File: src/rtl/seq_shift_if.sv
// Request/response bundle for the multi-cycle shift unit.
// The master issues start/in/op/amt, and the slave returns busy/done/sout.
interface seq_shift_if #(
  parameter int WIDTH = 16,
  parameter int AMT_W = 4
);
  logic             start;
  logic [WIDTH-1:0] in;
  logic [1:0]       op;
  logic [AMT_W-1:0] amt;
  logic             busy;
  logic             done;
  logic [WIDTH-1:0] sout;

  modport master (output start, in, op, amt, input busy, done, sout);
  modport slave  (input start, in, op, amt, output busy, done, sout);
endinterface

File: src/rtl/seq_shift_unit.sv
// Multi-cycle shifter: shifts the operand one bit position per clock.
// op encoding: 00 ROR, 01 LSL, 10 LSR, 11 ASR.
//
// state | meaning
// IDLE  | waiting for start; busy=0
// SHIFT | one step per clock; exits after the step taken with count==1
// DONE  | one-cycle done pulse; a new start is accepted here as in IDLE
module seq_shift_unit #(
  parameter int WIDTH = 16,
  parameter int AMT_W = 4
) (
  input logic        clk,
  input logic        reset,
  seq_shift_if.slave bus
);

  typedef enum logic [1:0] {
    IDLE  = 2'd0,
    SHIFT = 2'd1,
    DONE  = 2'd2
  } state_t;

  state_t           state;
  logic [1:0]       op_r;
  logic [AMT_W-1:0] count;
  logic [WIDTH-1:0] sout_r;
  logic             busy_r;
  logic             done_r;

  function automatic logic [WIDTH-1:0] step(input logic [WIDTH-1:0] s, input logic [1:0] o);
    case (o)
      2'b00:   step = {s[0], s[WIDTH-1:1]};
      2'b01:   step = {s[WIDTH-2:0], 1'b0};
      2'b10:   step = {1'b0, s[WIDTH-1:1]};
      default: step = {s[WIDTH-1], s[WIDTH-1:1]};
    endcase
  endfunction

  // Sequencer: the state, the operand/result register, and the registered busy/done flags.
  // busy/done are written from the next state, so they line up with the state they describe.
  always_ff @(posedge clk) begin
    if (reset) begin
      state  <= IDLE;
      op_r   <= 2'b00;
      count  <= '0;
      sout_r <= '0;
      busy_r <= 1'b0;
      done_r <= 1'b0;
    end else begin
      done_r <= 1'b0;
      case (state)
        IDLE, DONE: begin
          if (bus.start) begin
            sout_r <= bus.in;
            op_r   <= bus.op;
            count  <= bus.amt;
            if (bus.amt != '0) begin
              state  <= SHIFT;
              busy_r <= 1'b1;
            end else begin
              // A zero amount goes straight to the done pulse, and busy is never shown.
              state  <= DONE;
              busy_r <= 1'b0;
              done_r <= 1'b1;
            end
          end else begin
            state  <= IDLE;
            busy_r <= 1'b0;
          end
        end
        SHIFT: begin
          sout_r <= step(sout_r, op_r);
          count  <= count - AMT_W'(1);
          if (count == AMT_W'(1)) begin
            state  <= DONE;
            busy_r <= 1'b0;
            done_r <= 1'b1;
          end
        end
        default: begin
          state  <= IDLE;
          busy_r <= 1'b0;
        end
      endcase
    end
  end

  assign bus.busy = busy_r;
  assign bus.done = done_r;
  assign bus.sout = sout_r;

endmodule
File: src/flat_wrapper.sv
// flat-port wrapper written by rule: the top's interface ports become plain ports
module seq_shift_unit_flat 
#(
  parameter int WIDTH = 16,
  parameter int AMT_W = 4
)
  (clk, reset, bus_start, bus_in, bus_op, bus_amt, bus_busy, bus_done, bus_sout);
  seq_shift_if #(.WIDTH(WIDTH), .AMT_W(AMT_W)) bus_i ();
  input logic clk;
  input logic reset;
  input wire logic [$bits(bus_i.start)-1:0] bus_start;
  input wire logic [$bits(bus_i.in)-1:0] bus_in;
  input wire logic [$bits(bus_i.op)-1:0] bus_op;
  input wire logic [$bits(bus_i.amt)-1:0] bus_amt;
  output wire logic [$bits(bus_i.busy)-1:0] bus_busy;
  output wire logic [$bits(bus_i.done)-1:0] bus_done;
  output wire logic [$bits(bus_i.sout)-1:0] bus_sout;
  assign bus_i.start = bus_start;
  assign bus_i.in = bus_in;
  assign bus_i.op = bus_op;
  assign bus_i.amt = bus_amt;
  assign bus_busy = bus_i.busy;
  assign bus_done = bus_i.done;
  assign bus_sout = bus_i.sout;
  seq_shift_unit #(.WIDTH(WIDTH), .AMT_W(AMT_W)) u_core (.clk(clk), .reset(reset), .bus(bus_i));
endmodule
File: config.mk
export PLATFORM = ihp-sg13g2
export DESIGN_NAME = seq_shift_unit_flat
export DESIGN_NICKNAME = d
export VERILOG_FILES = /design/src/rtl/seq_shift_if.sv /design/src/rtl/seq_shift_unit.sv /design/src/flat_wrapper.sv
export SDC_FILE = /design/constraint.sdc
export NUM_CORES = 1
export LEC_CHECK = 0
export BUFFER_PORTS_ARGS = -buffer_cell sg13g2_buf_2
export CORE_MARGIN = 22
export CORE_UTILIZATION = 56
export DETAILED_ROUTE_END_ITERATION = 6
export PLACE_DENSITY = 0.86
export RECOVER_POWER = 100
export SLEW_MARGIN = 20
export SYNTH_ARGS = -nofsm -noshare
export SYNTH_HDL_FRONTEND = slang
export SYNTH_SLANG_ARGS = --single-unit
File: constraint.sdc
create_clock -name clk -period 3.05 [get_ports clk]
set_clock_uncertainty 0.15 [all_clocks]
set_input_delay 0.305 -clock clk [delete_from_list [all_inputs] [get_ports clk]]
set_output_delay 0.305 -clock clk [all_outputs]
set_load 0.03 [all_outputs]
File: ihp-sg13g2_excerpts/config.mk
# Excerpt of ihp-sg13g2/config.mk
# The design's config.mk overrides what is set with ?=.
export DONT_USE_CELLS += \
sg13g2_lgcp_1 \
sg13g2_sighold \
sg13g2_slgcp_1 \
sg13g2_dfrbp_2
export MIN_ROUTING_LAYER    ?= Metal2
export MAX_ROUTING_LAYER    ?= Metal5
File: ihp-sg13g2_excerpts/tech.lef
# Excerpt of ihp-sg13g2/lef/sg13g2_tech.lef
LAYER Metal2
  TYPE ROUTING ;
  DIRECTION VERTICAL ;
  PITCH 0.48 ;
  WIDTH 0.20 ;
END Metal2
LAYER Metal3
  TYPE ROUTING ;
  DIRECTION HORIZONTAL ;
  PITCH 0.42 ;
  WIDTH 0.20 ;
END Metal3
LAYER Metal4
  TYPE ROUTING ;
  DIRECTION VERTICAL ;
  PITCH 0.48 ;
  WIDTH 0.20 ;
END Metal4
LAYER Metal5
  TYPE ROUTING ;
  DIRECTION HORIZONTAL ;
  PITCH 0.42 ;
  WIDTH 0.20 ;
END Metal5
# Excerpt of ihp-sg13g2/lef/sg13g2_stdcell.lef
SITE CoreSite
  CLASS CORE ;
  SIZE 0.48 BY 3.78 ;
END CoreSite
File: ihp-sg13g2_excerpts/setRC.tcl
# Excerpt of ihp-sg13g2/setRC.tcl
# Resistance in kohm and capacitance in pF, per um of wire. Final timing uses extracted values instead.
set_layer_rc -layer Metal2 -resistance 2.53519E-03 -capacitance 1.69121E-04
set_layer_rc -layer Metal3 -resistance 1.54329E-03 -capacitance 1.82832E-04
set_layer_rc -layer Metal4 -resistance 6.31424E-04 -capacitance 1.66454E-04
set_layer_rc -layer Metal5 -resistance 6.84051E-04 -capacitance 8.57431E-05
set_wire_rc -signal -resistance 2.07259E-03 -capacitance 1.73072E-04
set_wire_rc -clock -resistance 2.48603E-03 -capacitance 1.44812E-04
File: ihp-sg13g2_excerpts/cells.lib
/* An excerpt, not the whole library; the values are those that the flow read. Cells: for some kinds
   of gate, the type with the most total area after synthesis of run 1. It also covers part of the
   worst setup path after layout of run 1. Delay tables are given for some arcs of that path, cut to
   the rows and columns near its slews and loads. Where several tables fit an arc's edges, the
   slowest sets its delay; tables that set no delay on this path are left out. Everything else is
   left out. */
/* ihp-sg13g2/lib/sg13g2_stdcell_typ_1p20V_25C.lib */
library (sg13g2_stdcell_typ_1p20V_25C) {
  delay_model : table_lookup;
  capacitive_load_unit (1,pf);
  leakage_power_unit : "1pW";
  time_unit : "1ns";
  voltage_unit : "1V";
  input_threshold_pct_fall : 50;
  input_threshold_pct_rise : 50;
  nom_temperature : 25;
  nom_voltage : 1.2;
  output_threshold_pct_fall : 50;
  output_threshold_pct_rise : 50;
  slew_lower_threshold_pct_fall : 20;
  slew_lower_threshold_pct_rise : 20;
  slew_upper_threshold_pct_fall : 80;
  slew_upper_threshold_pct_rise : 80;
  operating_conditions (sg13g2_stdcell_typ_1p20V_25C) {
    process : 1;
    temperature : 25;
    voltage : 1.2;
  }
  lu_table_template (TIMING_DELAY_7x7ds1) {
    variable_1 : input_net_transition;
    variable_2 : total_output_net_capacitance;
  }
  cell (sg13g2_a21oi_1) {
    area : 9.072;
    pin (Y) {
      direction : "output";
      function : "!((A1*A2)+B1)";
      max_capacitance : 0.3;
      timing () {
        related_pin : "A2";
        timing_sense : negative_unate;
        timing_type : combinational;
        cell_rise (TIMING_DELAY_7x7ds1) {
          index_1 ("0.0186, 0.0966, 0.174");
          index_2 ("0.001, 0.0234");
          values ( \
            "0.0549455, 0.186451", \
            "0.0831245, 0.219637", \
            "0.100136, 0.247476" \
          );
        }
      }
    }
    pin (A1) {
      direction : "input";
      capacitance : 0.00301392;
    }
    pin (A2) {
      direction : "input";
      capacitance : 0.00304949;
    }
    pin (B1) {
      direction : "input";
      capacitance : 0.00287829;
    }
  }
  cell (sg13g2_a22oi_1) {
    area : 10.8486;
    cell_leakage_power : 138.865;
    pin (Y) {
      direction : "output";
      function : "!((A1*A2)+(B1*B2))";
      max_capacitance : 0.3;
    }
    pin (A1) {
      direction : "input";
      capacitance : 0.00310361;
    }
    pin (A2) {
      direction : "input";
      capacitance : 0.00309569;
    }
    pin (B1) {
      direction : "input";
      capacitance : 0.00303787;
    }
    pin (B2) {
      direction : "input";
      capacitance : 0.00301539;
    }
  }
  cell (sg13g2_buf_1) {
    area : 7.2576;
    pin (X) {
      direction : "output";
      function : "A";
      max_capacitance : 0.3;
      timing () {
        related_pin : "A";
        timing_sense : positive_unate;
        timing_type : combinational;
        cell_fall (TIMING_DELAY_7x7ds1) {
          index_1 ("0.0966, 0.174, 0.3294, 0.6408");
          index_2 ("0.0234, 0.039, 0.0648, 0.108");
          values ( \
            "0.142136, 0.177085, 0.234525, 0.330515", \
            "0.163464, 0.198522, 0.256115, 0.352066", \
            "0.194589, 0.229552, 0.287209, 0.383192", \
            "0.237272, 0.27227, 0.32979, 0.425438" \
          );
        }
      }
    }
    pin (A) {
      direction : "input";
      capacitance : 0.00226339;
    }
  }
  cell (sg13g2_dfrbpq_1) {
    area : 48.9888;
    cell_leakage_power : 510.516;
    pin (Q) {
      direction : "output";
      function : "IQ";
      max_capacitance : 0.3;
      timing () {
        related_pin : "CLK";
        timing_sense : non_unate;
        timing_type : rising_edge;
        cell_rise (TIMING_DELAY_7x7ds1) {
          index_1 ("0.0186, 0.0966");
          index_2 ("0.001, 0.0234");
          values ( \
            "0.156312, 0.221556", \
            "0.193883, 0.259702" \
          );
        }
      }
    }
    pin (CLK) {
      direction : "input";
      capacitance : 0.00276968;
    }
    pin (D) {
      direction : "input";
      capacitance : 0.00141962;
    }
    pin (RESET_B) {
      direction : "input";
      capacitance : 0.00508666;
    }
    ff (IQ,IQN) {
      clear : "RESET_B'";
      clocked_on : "CLK";
      next_state : "D";
    }
  }
  cell (sg13g2_mux2_1) {
    area : 18.144;
    cell_leakage_power : 246.339;
    pin (X) {
      direction : "output";
      function : "(!S*A0)+(S*A1)";
      max_capacitance : 0.3;
      timing () {
        related_pin : "S";
        timing_sense : negative_unate;
        timing_type : combinational;
        when : "(A0 * !A1)";
        cell_rise (TIMING_DELAY_7x7ds1) {
          index_1 ("0.0966, 0.174");
          index_2 ("0.001, 0.0234, 0.039");
          values ( \
            "0.148863, 0.218209, 0.261906", \
            "0.169573, 0.238893, 0.282511" \
          );
        }
      }
    }
    pin (A0) {
      direction : "input";
      capacitance : 0.00278055;
    }
    pin (A1) {
      direction : "input";
      capacitance : 0.00288461;
    }
    pin (S) {
      direction : "input";
      capacitance : 0.00505031;
    }
  }
  cell (sg13g2_nand2_1) {
    area : 7.2576;
    cell_leakage_power : 81.2456;
    pin (Y) {
      direction : "output";
      function : "!(A*B)";
      max_capacitance : 0.3;
    }
    pin (A) {
      direction : "input";
      capacitance : 0.00288593;
    }
    pin (B) {
      direction : "input";
      capacitance : 0.00297812;
    }
  }
  cell (sg13g2_nand2b_1) {
    area : 9.072;
    pin (Y) {
      direction : "output";
      function : "!(!A_N*B)";
      max_capacitance : 0.3;
      timing () {
        related_pin : "B";
        timing_sense : negative_unate;
        timing_type : combinational;
        cell_fall (TIMING_DELAY_7x7ds1) {
          index_1 ("0.0186, 0.0966");
          index_2 ("0.0234, 0.039, 0.0648, 0.108");
          values ( \
            "0.132506, 0.196462, 0.302053, 0.478916", \
            "0.167966, 0.232847, 0.338875, 0.515902" \
          );
        }
      }
    }
    pin (A_N) {
      direction : "input";
      capacitance : 0.00224218;
    }
    pin (B) {
      direction : "input";
      capacitance : 0.00302537;
    }
  }
}
# After elaboration in Yosys (flattened, before gate mapping)
# Cells that the tools add are included.
[word_totals]
regBits = 26
latch_bits = 0
output_inout_bits = 18
ram_bits = 0
input_bits = 25
n_memories = 0
romBits = 0
[op_classes]
n_div = 0
magnitude_cmp = 0
multipliers = 0
add_sub_neg = 1
reduce_logical = 8
shifts = 0
n_bitwise = 0
eq_ne = 8
muxes = 17
[op_table]
columns = ["operator", "count"]
rows = [
  ["16-bit one-hot mux with 3 select lines", 1],
  ["16-bit one-hot mux with 2 select lines", 1],
  ["16-bit 2-to-1 mux", 1],
  ["4-bit one-hot mux with 2 select lines", 1],
  ["1-bit 2-to-1 mux", 6],
  ["2-bit 2-to-1 mux", 3],
  ["2-bit by 1-bit == test with 1-bit output (second input constant)", 2],
  ["2-bit == test (second input constant)", 2],
  ["4-bit by 1-bit == test with 1-bit output (second input constant)", 1],
  ["2-bit logical NOT", 2],
  ["4-bit 2-to-1 mux", 1],
  ["4-bit inequality test (second input constant)", 1],
  ["1-bit one-hot mux with 2 select lines", 2],
  ["2-bit one-hot mux with 2 select lines", 1],
  ["2-bit AND reduction", 2],
  ["4-bit nonzero test", 1],
  ["4-bit by 1-bit subtractor with 4-bit output (second input constant)", 1],
  ["3-bit AND reduction", 1],
  ["2-bit by 1-bit inequality test with 1-bit output (second input constant)", 1],
  ["2-bit inequality test (second input constant)", 1],
  ["2-bit nonzero test", 1],
  ["2-bit OR reduction", 1],
]

# Depth between registers and ports, before layout
# Gate-level depths: netlist of run 1.
[depth]
word_depth = 4
depth_mapped = 6
ltp_nobuf = 4

# Worst setup path after synthesis of run 1
# No wires, ideal clock.
[synth_timing]
path_type = "reg2reg"
from = "register u_core.state[0]"
to = "register u_core.sout_r[10] (netlist: u_core.bus.sout[10])"
setup_time_ps = 126
stages_incl_launch_ff = 7
synth_period_minus_slack_ps = 1091
slack_ps = 1959
arrival_ps = 815
t_required_ps = 2774
path_buffers = 2
cell_sequence = "dfrbpq_1 nor2b_1 buf_4 nor2_2 buf_8 a22oi_1 a21oi_1"
[synth_via]
elab_chain_len = 4
[synth_rtl]
columns = ["item", "line", "source"]
rows = [
  ["start: declaration", "seq_shift_unit.sv:23", "state_t state;"],
  ["start signal: assignment", "seq_shift_unit.sv:43", "state <= IDLE;"],
  ["start signal: assignment", "seq_shift_unit.sv:58", "state <= SHIFT;"],
  ["start signal: assignment", "seq_shift_unit.sv:62", "state <= DONE;"],
  ["2-bit == test or 2-bit logical NOT (tied branches)", "seq_shift_unit.sv:51", "case (state)"],
  ["2-bit OR reduction", "seq_shift_unit.sv:51", ""],
  ["2-bit inequality test (no source line) or 2-bit nonzero test (tied branches)", "-", ""],
  ["2-bit AND reduction (no source line)", "-", ""],
  ["end signal: assignment", "seq_shift_unit.sv:54", "sout_r <= bus.in;"],
  ["end signal: assignment", "seq_shift_unit.sv:72", "sout_r <= step(sout_r, op_r);"],
  ["end: declaration", "seq_shift_unit.sv:26", "logic [WIDTH-1:0] sout_r;"],
]
# Several ways; a longest one is shown, not always the timed one.
# A chain may end at the register's enable or synchronous reset.

# Worst setup path after layout of run 1
[layout_timing]
from = "register u_core.op_r[0]"
to = "register u_core.sout_r[4] (netlist: u_core.bus.sout[4])"
[layout_via]
elab_chain_len = 3
[layout_rtl]
columns = ["item", "line", "source"]
rows = [
  ["start: declaration", "seq_shift_unit.sv:24", "logic [1:0] op_r;"],
  ["start signal: assignment", "seq_shift_unit.sv:55", "op_r <= bus.op;"],
  ["2-bit == test (tied with other cells)", "seq_shift_unit.sv:31", "case (o)"],
  ["16-bit one-hot mux with 3 select lines (*)", "seq_shift_unit.sv:31", ""],
  ["16-bit one-hot mux with 2 select lines (*)", "seq_shift_unit.sv:51", ""],
]
# Every way passes the cells marked *; elsewhere a longest branch is shown, timed or not.

# Use of the excerpt's cells after synthesis of run 1
[synth_cells_by_type]
columns = ["lib_cell", "count", "total_area_um2"]
rows = [
  ["dfrbpq_1", 25, 1224.7],
  ["mux2_1", 16, 290.3],
  ["a22oi_1", 19, 206.1],
  ["a21oi_1", 21, 190.5],
  ["nand2_1", 18, 130.6],
  ["nand2b_1", 4, 36.3],
  ["buf_1", 4, 29.0],
  ["other types (17)", 35, 364.7],
  ["all cells", 142, 2472.3],
]

# Slew, load and delay along the final worst setup path of run 1
# With extracted wires. A load is pins plus wire; the timer also models wire resistance, so a delay can differ from the table's value at that load.
[layout_path_start]
path_type = "reg2reg"
launch_clk_at_ns = 0.2099
[layout_arcs]
columns = ["lib_cell", "arc", "edge_in_out", "input_wire_delay_ns", "input_slew_ns", "fanout", "load_pF", "cell_delay_ns", "out_arrival_ns"]
rows = [
  ["dfrbpq_1", "CLK -> Q", "rise -> rise", 0.0000, 0.0733, 4, 0.0204, 0.2393, 0.4492],
  ["nand2b_1", "B -> Y", "rise -> fall", 0.0003, 0.0902, 8, 0.0534, 0.2881, 0.7376],
  ["buf_1", "A -> X", "fall -> fall", 0.0010, 0.3088, 8, 0.0501, 0.2494, 0.9879],
  ["mux2_1", "S -> X", "fall -> rise", 0.0011, 0.1612, 1, 0.0043, 0.1764, 1.1654],
  ["nand2_1", "B -> Y", "rise -> fall", 0.0000, 0.0380, 1, 0.0044, 0.0556, 1.2210],
  ["a21oi_1", "A2 -> Y", "fall -> rise", 0.0000, 0.0580, 1, 0.0035, 0.0839, 1.3049],
]
[layout_capture]
arrival_ns = 1.3050
t_required_ns = 2.9897
slack_ns = 1.6848

==> flow_summary.json, run 1 <==
{
  "status": "finished, final reports clean",
  "num_io_pins": 43,
  "fmax_mhz": 732,
  "timing.final.crit_share_pct": 44.8,
  "htree_levels": 2,
  "worst_ir_drop_vdd_mv": 1.73,
  "worst_tran_pin_value_ns": 0.309,
  "fillers": 209,
  "worst_ep_required_time_ns": 2.99,
  "synth.yosys.warnings": 1,
  "synth_largest_type_area_fraction_pct": 49.5,
  "power.density_mw_per_mm2": 237,
  "report.final.setup_viol": 0,
  "clock-sinks": 25,
  "p_int_mw": 0.554,
  "fraction_of_layout_instances_using_a_drive_strength_above_1_pct": 13.4,
  "ctsLongestPathBuffers": 2,
  "final_hold_slack_ns": 0.100,
  "cts_tree": "built",
  "max_fanout_violation_count": 0,
  "drc_errors": 0,
  "timing.max_cap.violations": 0,
  "postLayoutSetupSlackWorst_ns": 1.68,
  "clkLatencyLatePin_ns": 0.21,
  "dp_hpwl_um": 4320,
  "core_area_mm2": 0.00426,
  "finalMaxSlewViolations": 0,
  "cts.repair.resized": 0,
  "dpl-instance-area_mm2": 0.00297,
  "n_tap_cell": 0,
  "drt_pre_antenna_iters": 4,
  "fin_tns_setup_ns": 0,
  "detail_route.wl_per_cell_um": 24.5,
  "synthToLayoutAreaGrowth_pct": 21.1,
  "leakage_power_total_nw": 93.0,
  "first_global_vias": 1300,
  "worstPathMaxFanout": 8,
  "floorplan.die.height_um": 110,
  "floorplan.die_area_mm2": 0.0122,
  "crit_type": "flip-flop to flip-flop",
  "overflow": 0,
  "timing.max_slew.rel_slack_pct": 87.7,
  "numCtsBuffers": 5,
  "routabilityCongestion": 0.547,
  "io_buffers": 42,
  "pwr-share-clk_pct": 15.2,
  "syn_area_mm2": 0.00247,
  "vias": 1265,
  "grt_max_degree": 9,
  "antenna_cells": 0,
  "ys_seq_area_share_pct": 49.5,
  "synth.ff_latch_count": 25,
  "final_cell_count_no_fill": 216,
  "wire_length_of_the_first_global_routing_pass_um": 8230,
  "post_synth.cell_area_avg_um2": 17.4,
  "post-synth-top-count-cell": "sg13g2_dfrbpq_1",
  "drtIter0Drc": 85,
  "share_seq_of_total_power_pct": 68.6,
  "netlist_top_cells_count": "sg13g2_dfrbpq_1, sg13g2_a21oi_1, sg13g2_a22oi_1, sg13g2_nand2_1, sg13g2_mux2_1",
  "cell_accounting_for_the_most_synthesized_area": "sg13g2_dfrbpq_1",
  "count_of_nets_left_with_antenna_violations_after_detail_routing": 0,
  "fraction_of_power_spent_switching_nets_pct": 21.9,
  "placed_cells_incl_taps": 208,
  "clock_tree.root_cell": "sg13g2_buf_2",
  "netlist-cell-type-count": 24,
  "cts.hold.buffers_added": 0,
  "die_width_um": 110,
  "cts_post_setup_buffers_inserted": 0,
  "pre_cts_ws_ns": 1.61,
  "holdCritPathClass": "input port to flip-flop",
  "final_core_utilization_pct": 70.4,
  "totalWireLength_um": 5300,
  "synth_area_leaders": "sg13g2_dfrbpq_1, sg13g2_mux2_1, sg13g2_a22oi_1, sg13g2_a21oi_1, sg13g2_nand2_1",
  "synth-main-ff-cell": "sg13g2_dfrbpq_1",
  "final.min_clock_period_ns": 1.37,
  "worst_setup_hold_path_clk_slew_ns": 0.08,
  "report.final.hold_viol_count": 0,
  "viasPerCell": 5.86,
  "net-switching-power_mw": 0.155,
  "std_cell_rows": 17,
  "crit_path_start_kind": "flip-flop",
  "cp.arrival_ns": 1.30,
  "totalPowerFinal_mw": 0.709,
  "design_area_mm2": 0.00300,
  "worstSetupEndpointType": "flip-flop",
  "initial_core_util_pct": 58.1,
  "comb_power_share_pct": 16.3,
  "syn_inst": 142,
  "final_net_count": 240,
  "grt_util_all_layers_pct": 6.26,
  "grt_setup_unrepaired": "false",
  "antenna_found_initial": 0
}
==> cell type report <==
type | count | area [um^2] | share of cell area, %
Sequential cell | 25 | 1220 | 40.9
Tie cell | 25 | 181 | 6.06
Inverter | 3 | 16.3 | 0.545
Clock buffer | 5 | 45.4 | 1.51
Clock inverter | 3 | 16.3 | 0.545
Timing Repair Buffer | 53 | 428 | 14.3
Multi-Input combinational cell | 102 | 1080 | 36.2
==> state kept, by name, indices dropped and copies added (netlist names) <==
signal and cells:
u_core.bus.sout 16, u_core.count 4, u_core.op_r 2, u_core.state 2, u_core.bus.done 1
==> worst max-delay path, stage by stage, from the launching register on <==
cell and delay, ns:
sg13g2_dfrbpq_1 0.24, sg13g2_nand2b_1 0.29, sg13g2_buf_1 0.25, sg13g2_mux2_1 0.18, sg13g2_nand2_1 0.06, sg13g2_a21oi_1 0.08
==> cells by family after synthesis <==
group,share of synthesized area [%]
AO/OA/AOI/OAI,17.9
flip-flops,49.5
buffers and inverters,6.24
multiplexers,11.7
AND/OR/NAND/NOR,14.3
other,0.294
==> power by group through the flow <==
stage	clock [mW]	combinational (mW)	sequential, mW
after global placement	0	0.116	0.494
after CTS	0.109	0.120	0.487
after detailed placement	0	0.119	0.496
after global routing	0.120	0.126	0.489
final	0.108	0.115	0.487
after floorplan	0	0.0710	0.508
==> placed cells by master (no fill, tap or decap) <==
cell type        Yosys  routed
sg13g2_a22oi_1      19      19
sg13g2_nand2b_1      4       4
sg13g2_a21o_1        1       1
sg13g2_and2_1        2       2
sg13g2_dfrbpq_1     25      25
sg13g2_o21ai_1       2       2
sg13g2_inv_1         3       6
sg13g2_nand2_1      18      18
sg13g2_nor2b_1       3       3
sg13g2_buf_1         4      29
sg13g2_nand3b_1      1       1
sg13g2_nor4_1        3       3
sg13g2_nor2_1        6       7
sg13g2_buf_2         2      29
sg13g2_nor3_1        1       1
sg13g2_a221oi_1      1       1
sg13g2_nand3_1       2       2
sg13g2_a21oi_1      21      21
sg13g2_tiehi         1      25
sg13g2_mux2_1       16      16
sg13g2_or4_1         1       1
==> worst paths after layout <==
path	start	endpoint	slack (ns)	cells after the start
setup reg to reg	u_core.op_r[0]$_SDFFE_PP0P_	u_core.bus.sout[4]$_SDFFE_PP0P_	1.68	5
hold reg to reg	u_core.op_r[1]$_SDFFE_PP0P_	u_core.op_r[1]$_SDFFE_PP0P_	0.18	2
hold / removal	reset	u_core.bus.sout[3]$_SDFFE_PP0P_	0.10	2
setup / recovery	u_core.op_r[0]$_SDFFE_PP0P_	u_core.bus.sout[4]$_SDFFE_PP0P_	1.68	5
==> per-layer routing <==
metal / wire [um] / vias up / global-route usage (%)
Metal5: 3 / - / 0
Metal4: 280 / 2 / 0.278
Metal3: 2360 / 50 / 9.76
Metal2: 2650 / 563 / 15.8
Metal1: - / 650 / -
No activity file was read; power rests on OpenSTA's default activity.
==> run 2, diff against run 1 <==
- CORE_UTILIZATION: 56 -> 47
- PLACE_DENSITY: 0.86 -> 0.77
- clock period: 3.05 -> 1.2 ns (I/O delays scaled with it)
==> flow_summary.json, run 2 (same netlist as run 1, synthesis figures left out) <==
{
  "overflow": 0,
  "largest_register_ff_count": 16,
  "antenna_found_initial": 0,
  "drc_errors": 0,
  "slowest_delay_ns": 0.23,
  "dp_hpwl_um": 4560,
  "timing.max_cap.violations": 0,
  "final_net_count": 257,
  "first_global_vias": 1428,
  "final.min_clock_period_ns": 1.11,
  "drt_pre_antenna_iters": 4,
  "numCtsBuffers": 5,
  "worst_ep_required_time_ns": 1.12,
  "floorplan.die.height_um": 117,
  "worstPathMaxFanout": 6,
  "grt_max_degree": 9,
  "highest_count_cells_in_the_layout_ignoring_fill_and_taps": "sg13g2_buf_2, sg13g2_dfrbpq_1, sg13g2_tiehi, sg13g2_buf_1, sg13g2_a21oi_1",
  "layout_commonest_cell": "sg13g2_buf_2",
  "ctsLongestPathBuffers": 2,
  "timing.max_slew.rel_slack_pct": 91.0,
  "finalMaxSlewViolations": 0,
  "initial_core_util_pct": 47.8,
  "worstSetupEndpointType": "flip-flop",
  "status": "finished, final reports clean",
  "final_core_utilization_pct": 63.8,
  "synthToLayoutAreaGrowth_pct": 33.3,
  "fmax_mhz": 902,
  "io_buffers": 42,
  "leakage_power_total_nw": 138,
  "htree_levels": 2,
  "crit_type": "flip-flop to flip-flop",
  "cts_tree": "built",
  "crit_path_start_kind": "flip-flop",
  "holdCritPathClass": "input port to flip-flop",
  "worst_ir_drop_vdd_mv": 4.24,
  "regToRegSetupSlack_ns": 0.09,
  "std_cell_rows": 19,
  "cp.arrival_ns": 1.03,
  "power.density_mw_per_mm2": 586,
  "n_tap_cell": 0,
  "worst_setup_hold_path_clk_slew_ns": 0.05,
  "fraction_of_layout_instances_using_a_drive_strength_above_1_pct": 16.3,
  "report.final.setup_viol": 0,
  "wire_length_of_the_first_global_routing_pass_um": 9180,
  "routabilityCongestion": 0.528,
  "antenna_cells": 0,
  "clkLatencyLatePin_ns": 0.20,
  "grt_setup_unrepaired": "false",
  "viasPerCell": 5.74,
  "totalWireLength_um": 5630,
  "clock-sinks": 25,
  "vias": 1337,
  "timing.final.crit_share_pct": 92.4,
  "drtIter0Drc": 88,
  "num_io_pins": 43,
  "fin_tns_setup_ns": 0,
  "timing.critical_path.cells": "nand2b_1, buf_2, mux2_1, nand2_1, a21oi_1",
  "core_area_mm2": 0.00517,
  "crit_path_top_delay_cell": "sg13g2_dfrbpq_1",
  "grt_util_all_layers_pct": 6.01,
  "die_width_um": 117,
  "max_fanout_violation_count": 0,
  "floorplan.die_area_mm2": 0.0136,
  "clock_tree.root_cell": "sg13g2_buf_4",
  "report.final.hold_viol_count": 0,
  "count_of_nets_left_with_antenna_violations_after_detail_routing": 0,
  "detail_route.wl_per_cell_um": 24.2,
  "cts_post_setup_buffers_inserted": 0,
  "worst_tran_pin_value_ns": 0.227
}
run 2: cell count changes in the layout (fill, tap and decap cells not counted):
cell	delta
sg13g2_nor2_2	+1
sg13g2_buf_4	+6
sg13g2_buf_2	+2
sg13g2_dlygate4sd3_1	+14
sg13g2_nor2_1	-1
sg13g2_buf_1	-5
run 2: worst paths after layout:
kind / cells past startpoint / to / startpoint
setup / recovery: 5 / u_core.bus.sout[1]$_SDFFE_PP0P_ / u_core.op_r[0]$_SDFFE_PP0P_
hold / removal: 3 / u_core.bus.sout[11]$_SDFFE_PP0P_ / bus_in[11]
setup reg to reg: 5 / u_core.bus.sout[1]$_SDFFE_PP0P_ / u_core.op_r[0]$_SDFFE_PP0P_
hold reg to reg: 2 / u_core.count[3]$_SDFFE_PP0P_ / u_core.count[3]$_SDFFE_PP0P_
run 2: power by group:
part	switching [mW]	total, mW	internal, mW
logic	0.180	0.335	0.154
registers	0.0425	1.25	1.21
clock network	0.189	0.350	0.162
run 2: area by class of cell:
cell class,count,area (um^2)
clock buffers,5,72.6
clock inverters,3,16.3
fillers,258,1870
tie cells,25,181
multi-input cells,102,1090
inverters,3,16.3
repair buffers,70,699
flip-flops and latches,25,1220
run 2: metrics by stage:
step	total power, mW	hold WS (ns)	area, um^2	cells	setup WS (ns)
5_1_grt	2.02	0.00306	3300	233	0.0183
2_1_floorplan	1.47	0.0746	2650	166	0.109
3_5_place_dp	1.58	0.153	3010	211	0.0942
4_1_cts	1.95	0.00173	3330	233	0.0847
6_report	1.93	0.00653	3300	233	0.0914
3_3_place_gp	1.56	0.147	3010	211	0.128
run 2: routing by layer:
layer	up-vias	wire [um]	global-route usage, %
Metal3	48	2430	9.05
Metal5	-	0	0
Metal1	686	-	-
Metal2	603	3020	15.6
Metal4	0	178	0.315
run 2: timing repair:
action,4_1_cts,5_1_grt
gates resized for setup,0,2
endpoints found under the hold margin,15,0
setup endpoints to repair,0,7
hold buffers,14,0
run 2: critical path: cells and delay by family (launching register included):
kind,cells,cell delay [ns]
buffers and inverters,1,0.15
DFF,1,0.23
and+or+nand+nor,2,0.19
AOI/OAI and AO/OA,1,0.10
muxes,1,0.15
==> run 3, diff against run 2 <==
- PLACE_DENSITY: 0.77 -> 0.89
==> flow_summary.json, run 3 (same netlist as run 1, synthesis figures left out) <==
{
  "status": "finished, final reports clean",
  "synthToLayoutAreaGrowth_pct": 30.4,
  "cts_post_setup_buffers_inserted": 0,
  "totalWireLength_um": 5510,
  "worstReg2RegEnd": "u_core.bus.sout[3]$_SDFFE_PP0P_",
  "report.final.hold_viol_count": 0,
  "first_global_vias": 1348,
  "std_cell_rows": 19,
  "numCtsBuffers": 5,
  "power.density_mw_per_mm2": 594,
  "io_buffers": 42,
  "wl_metal4_um": 119,
  "crit_type": "flip-flop to flip-flop",
  "floorplan.die.height_um": 117,
  "die_width_um": 117,
  "drc_errors": 0,
  "crit_path_start_kind": "flip-flop",
  "worst_tran_pin_value_ns": 0.217,
  "hold_path_end": "u_core.bus.sout[10]$_SDFFE_PP0P_",
  "drt_pre_antenna_iters": 4,
  "wire_length_of_the_first_global_routing_pass_um": 8760,
  "floorplan.die_area_mm2": 0.0136,
  "highest_count_cells_in_the_layout_ignoring_fill_and_taps": "sg13g2_buf_1, sg13g2_buf_2, sg13g2_dfrbpq_1, sg13g2_tiehi, sg13g2_a21oi_1",
  "hold_path.startpoint": "bus_in[10]",
  "final_net_count": 254,
  "initial_core_util_pct": 47.8,
  "detail_route.wl_per_cell_um": 24.0,
  "layout_commonest_cell": "sg13g2_buf_1",
  "crit_path_frequent_cell": "sg13g2_buf_1",
  "num_io_pins": 43,
  "fillers": 281,
  "n_tap_cell": 0,
  "ctsLongestPathBuffers": 2,
  "viasPerCell": 5.63,
  "max_fanout_violation_count": 0,
  "regToRegSetupSlack_ns": 0.08,
  "report.final.setup_viol": 0,
  "antenna_cells": 0,
  "routedLengthmetal2_um": 3140,
  "reg2regPathDepth": 5,
  "crit_path_top_delay_cell": "sg13g2_dfrbpq_1",
  "cts_tree": "built",
  "overflow": 0,
  "worst_ep_required_time_ns": 1.11,
  "worstSetupEndpointType": "flip-flop",
  "htree_levels": 2,
  "fmax_mhz": 893,
  "worst_ir_drop_vdd_mv": 4.03,
  "finalMaxSlewViolations": 0,
  "worstPathMaxFanout": 6,
  "routabilityCongestion": 0.514,
  "dp_hpwl_um": 4430,
  "slowest_delay_ns": 0.21,
  "timing.critical_path.cells": "nor2b_1, buf_1, buf_1, a22oi_1, a21oi_1",
  "vias": 1295,
  "worstHoldPathCells": 3,
  "clkLatencyLatePin_ns": 0.19,
  "leakage_power_total_nw": 137,
  "grt_util_all_layers_pct": 5.70,
  "final_hold_slack_ns": 0.00511,
  "worst_setup_hold_path_clk_slew_ns": 0.05,
  "antenna_found_initial": 0,
  "dpl-instance-area_mm2": 0.00302,
  "timing.max_slew.rel_slack_pct": 91.4,
  "design_area_mm2": 0.00322,
  "core_area_mm2": 0.00517,
  "holdCritPathClass": "input port to flip-flop",
  "crit-reg2reg-launch": "u_core.state[0]$_SDFFE_PP0P_",
  "final.min_clock_period_ns": 1.12,
  "grt_max_degree": 9,
  "clock-sinks": 25,
  "cp.arrival_ns": 1.03,
  "grt_setup_unrepaired": "false",
  "timing.max_cap.violations": 0,
  "count_of_nets_left_with_antenna_violations_after_detail_routing": 0,
  "fraction_of_layout_instances_using_a_drive_strength_above_1_pct": 14.8,
  "metal3_wirelength_um": 2250,
  "clock_tree.root_cell": "sg13g2_buf_4",
  "largest_register_ff_count": 16,
  "fin_tns_setup_ns": 0,
  "drtIter0Drc": 86,
  "timing.final.crit_share_pct": 93.3
}
## run 3: worst max-delay path: cells and delay by family, from the launching register on
kind                   cells  cell delay, ns
buffers and inverters      2            0.31
DFF                        1            0.21
AOI/OAI and AO/OA          2            0.20
and+or+nand+nor            1            0.13
## run 3: layout make-up
cell class              count  area, um^2  share of cell area [%]
tie cells                  25         181                    5.63
clock inverters             3        16.3                   0.506
repair buffers             67         622                    19.3
inverters                   3        16.3                   0.506
clock buffers               5        72.6                    2.25
multi-input cells         102        1090                    33.8
flip-flops and latches     25        1220                    38.0
## run 3: power breakdown
group	total, mW	internal (mW)	switching [mW]
combinational	0.327	0.145	0.182
clock	0.340	0.161	0.179
sequential	1.25	1.21	0.0416
## run 3: metal layers
metal	vias up	GRT usage (%)	share of wire, %
Metal4	0	0	2.2
Metal2	584	15.8	57
Metal5	-	0	0
Metal1	681	-	-
Metal3	30	8.02	41
## run 3: through the flow
stage	power, mW	cells	util [%]	setup WS [ns]
final	1.91	230	62.4	0.0800
after global routing	1.99	230	62.4	0.00905
after CTS	1.93	230	62.9	0.0841
after detailed placement	1.58	213	58.4	0.0932
after global placement	1.56	213	58.4	0.115
after floorplan	1.47	166	-	0.109
## run 3: worst max path at each step
stage	from	to	cells after the start
after floorplan	u_core.state[0]$_SDFFE_PP0P_	u_core.bus.sout[10]$_SDFFE_PP0P_	6
after global placement	u_core.state[0]$_SDFFE_PP0P_	u_core.bus.sout[12]$_SDFFE_PP0P_	5
after detailed placement	bus_start	u_core.bus.sout[3]$_SDFFE_PP0P_	6
after CTS	u_core.state[0]$_SDFFE_PP0P_	u_core.bus.sout[3]$_SDFFE_PP0P_	5
after global routing	u_core.state[0]$_SDFFE_PP0P_	u_core.bus.sout[9]$_SDFFE_PP0P_	5
final	u_core.state[0]$_SDFFE_PP0P_	u_core.bus.sout[3]$_SDFFE_PP0P_	5
## run 3: repair_timing
item | 4_1_cts | 5_1_grt
gates resized for setup | 0 | 1
setup endpoints to repair | 0 | 13
hold endpoints to repair | 10 | 0
hold buffers | 9 | 0
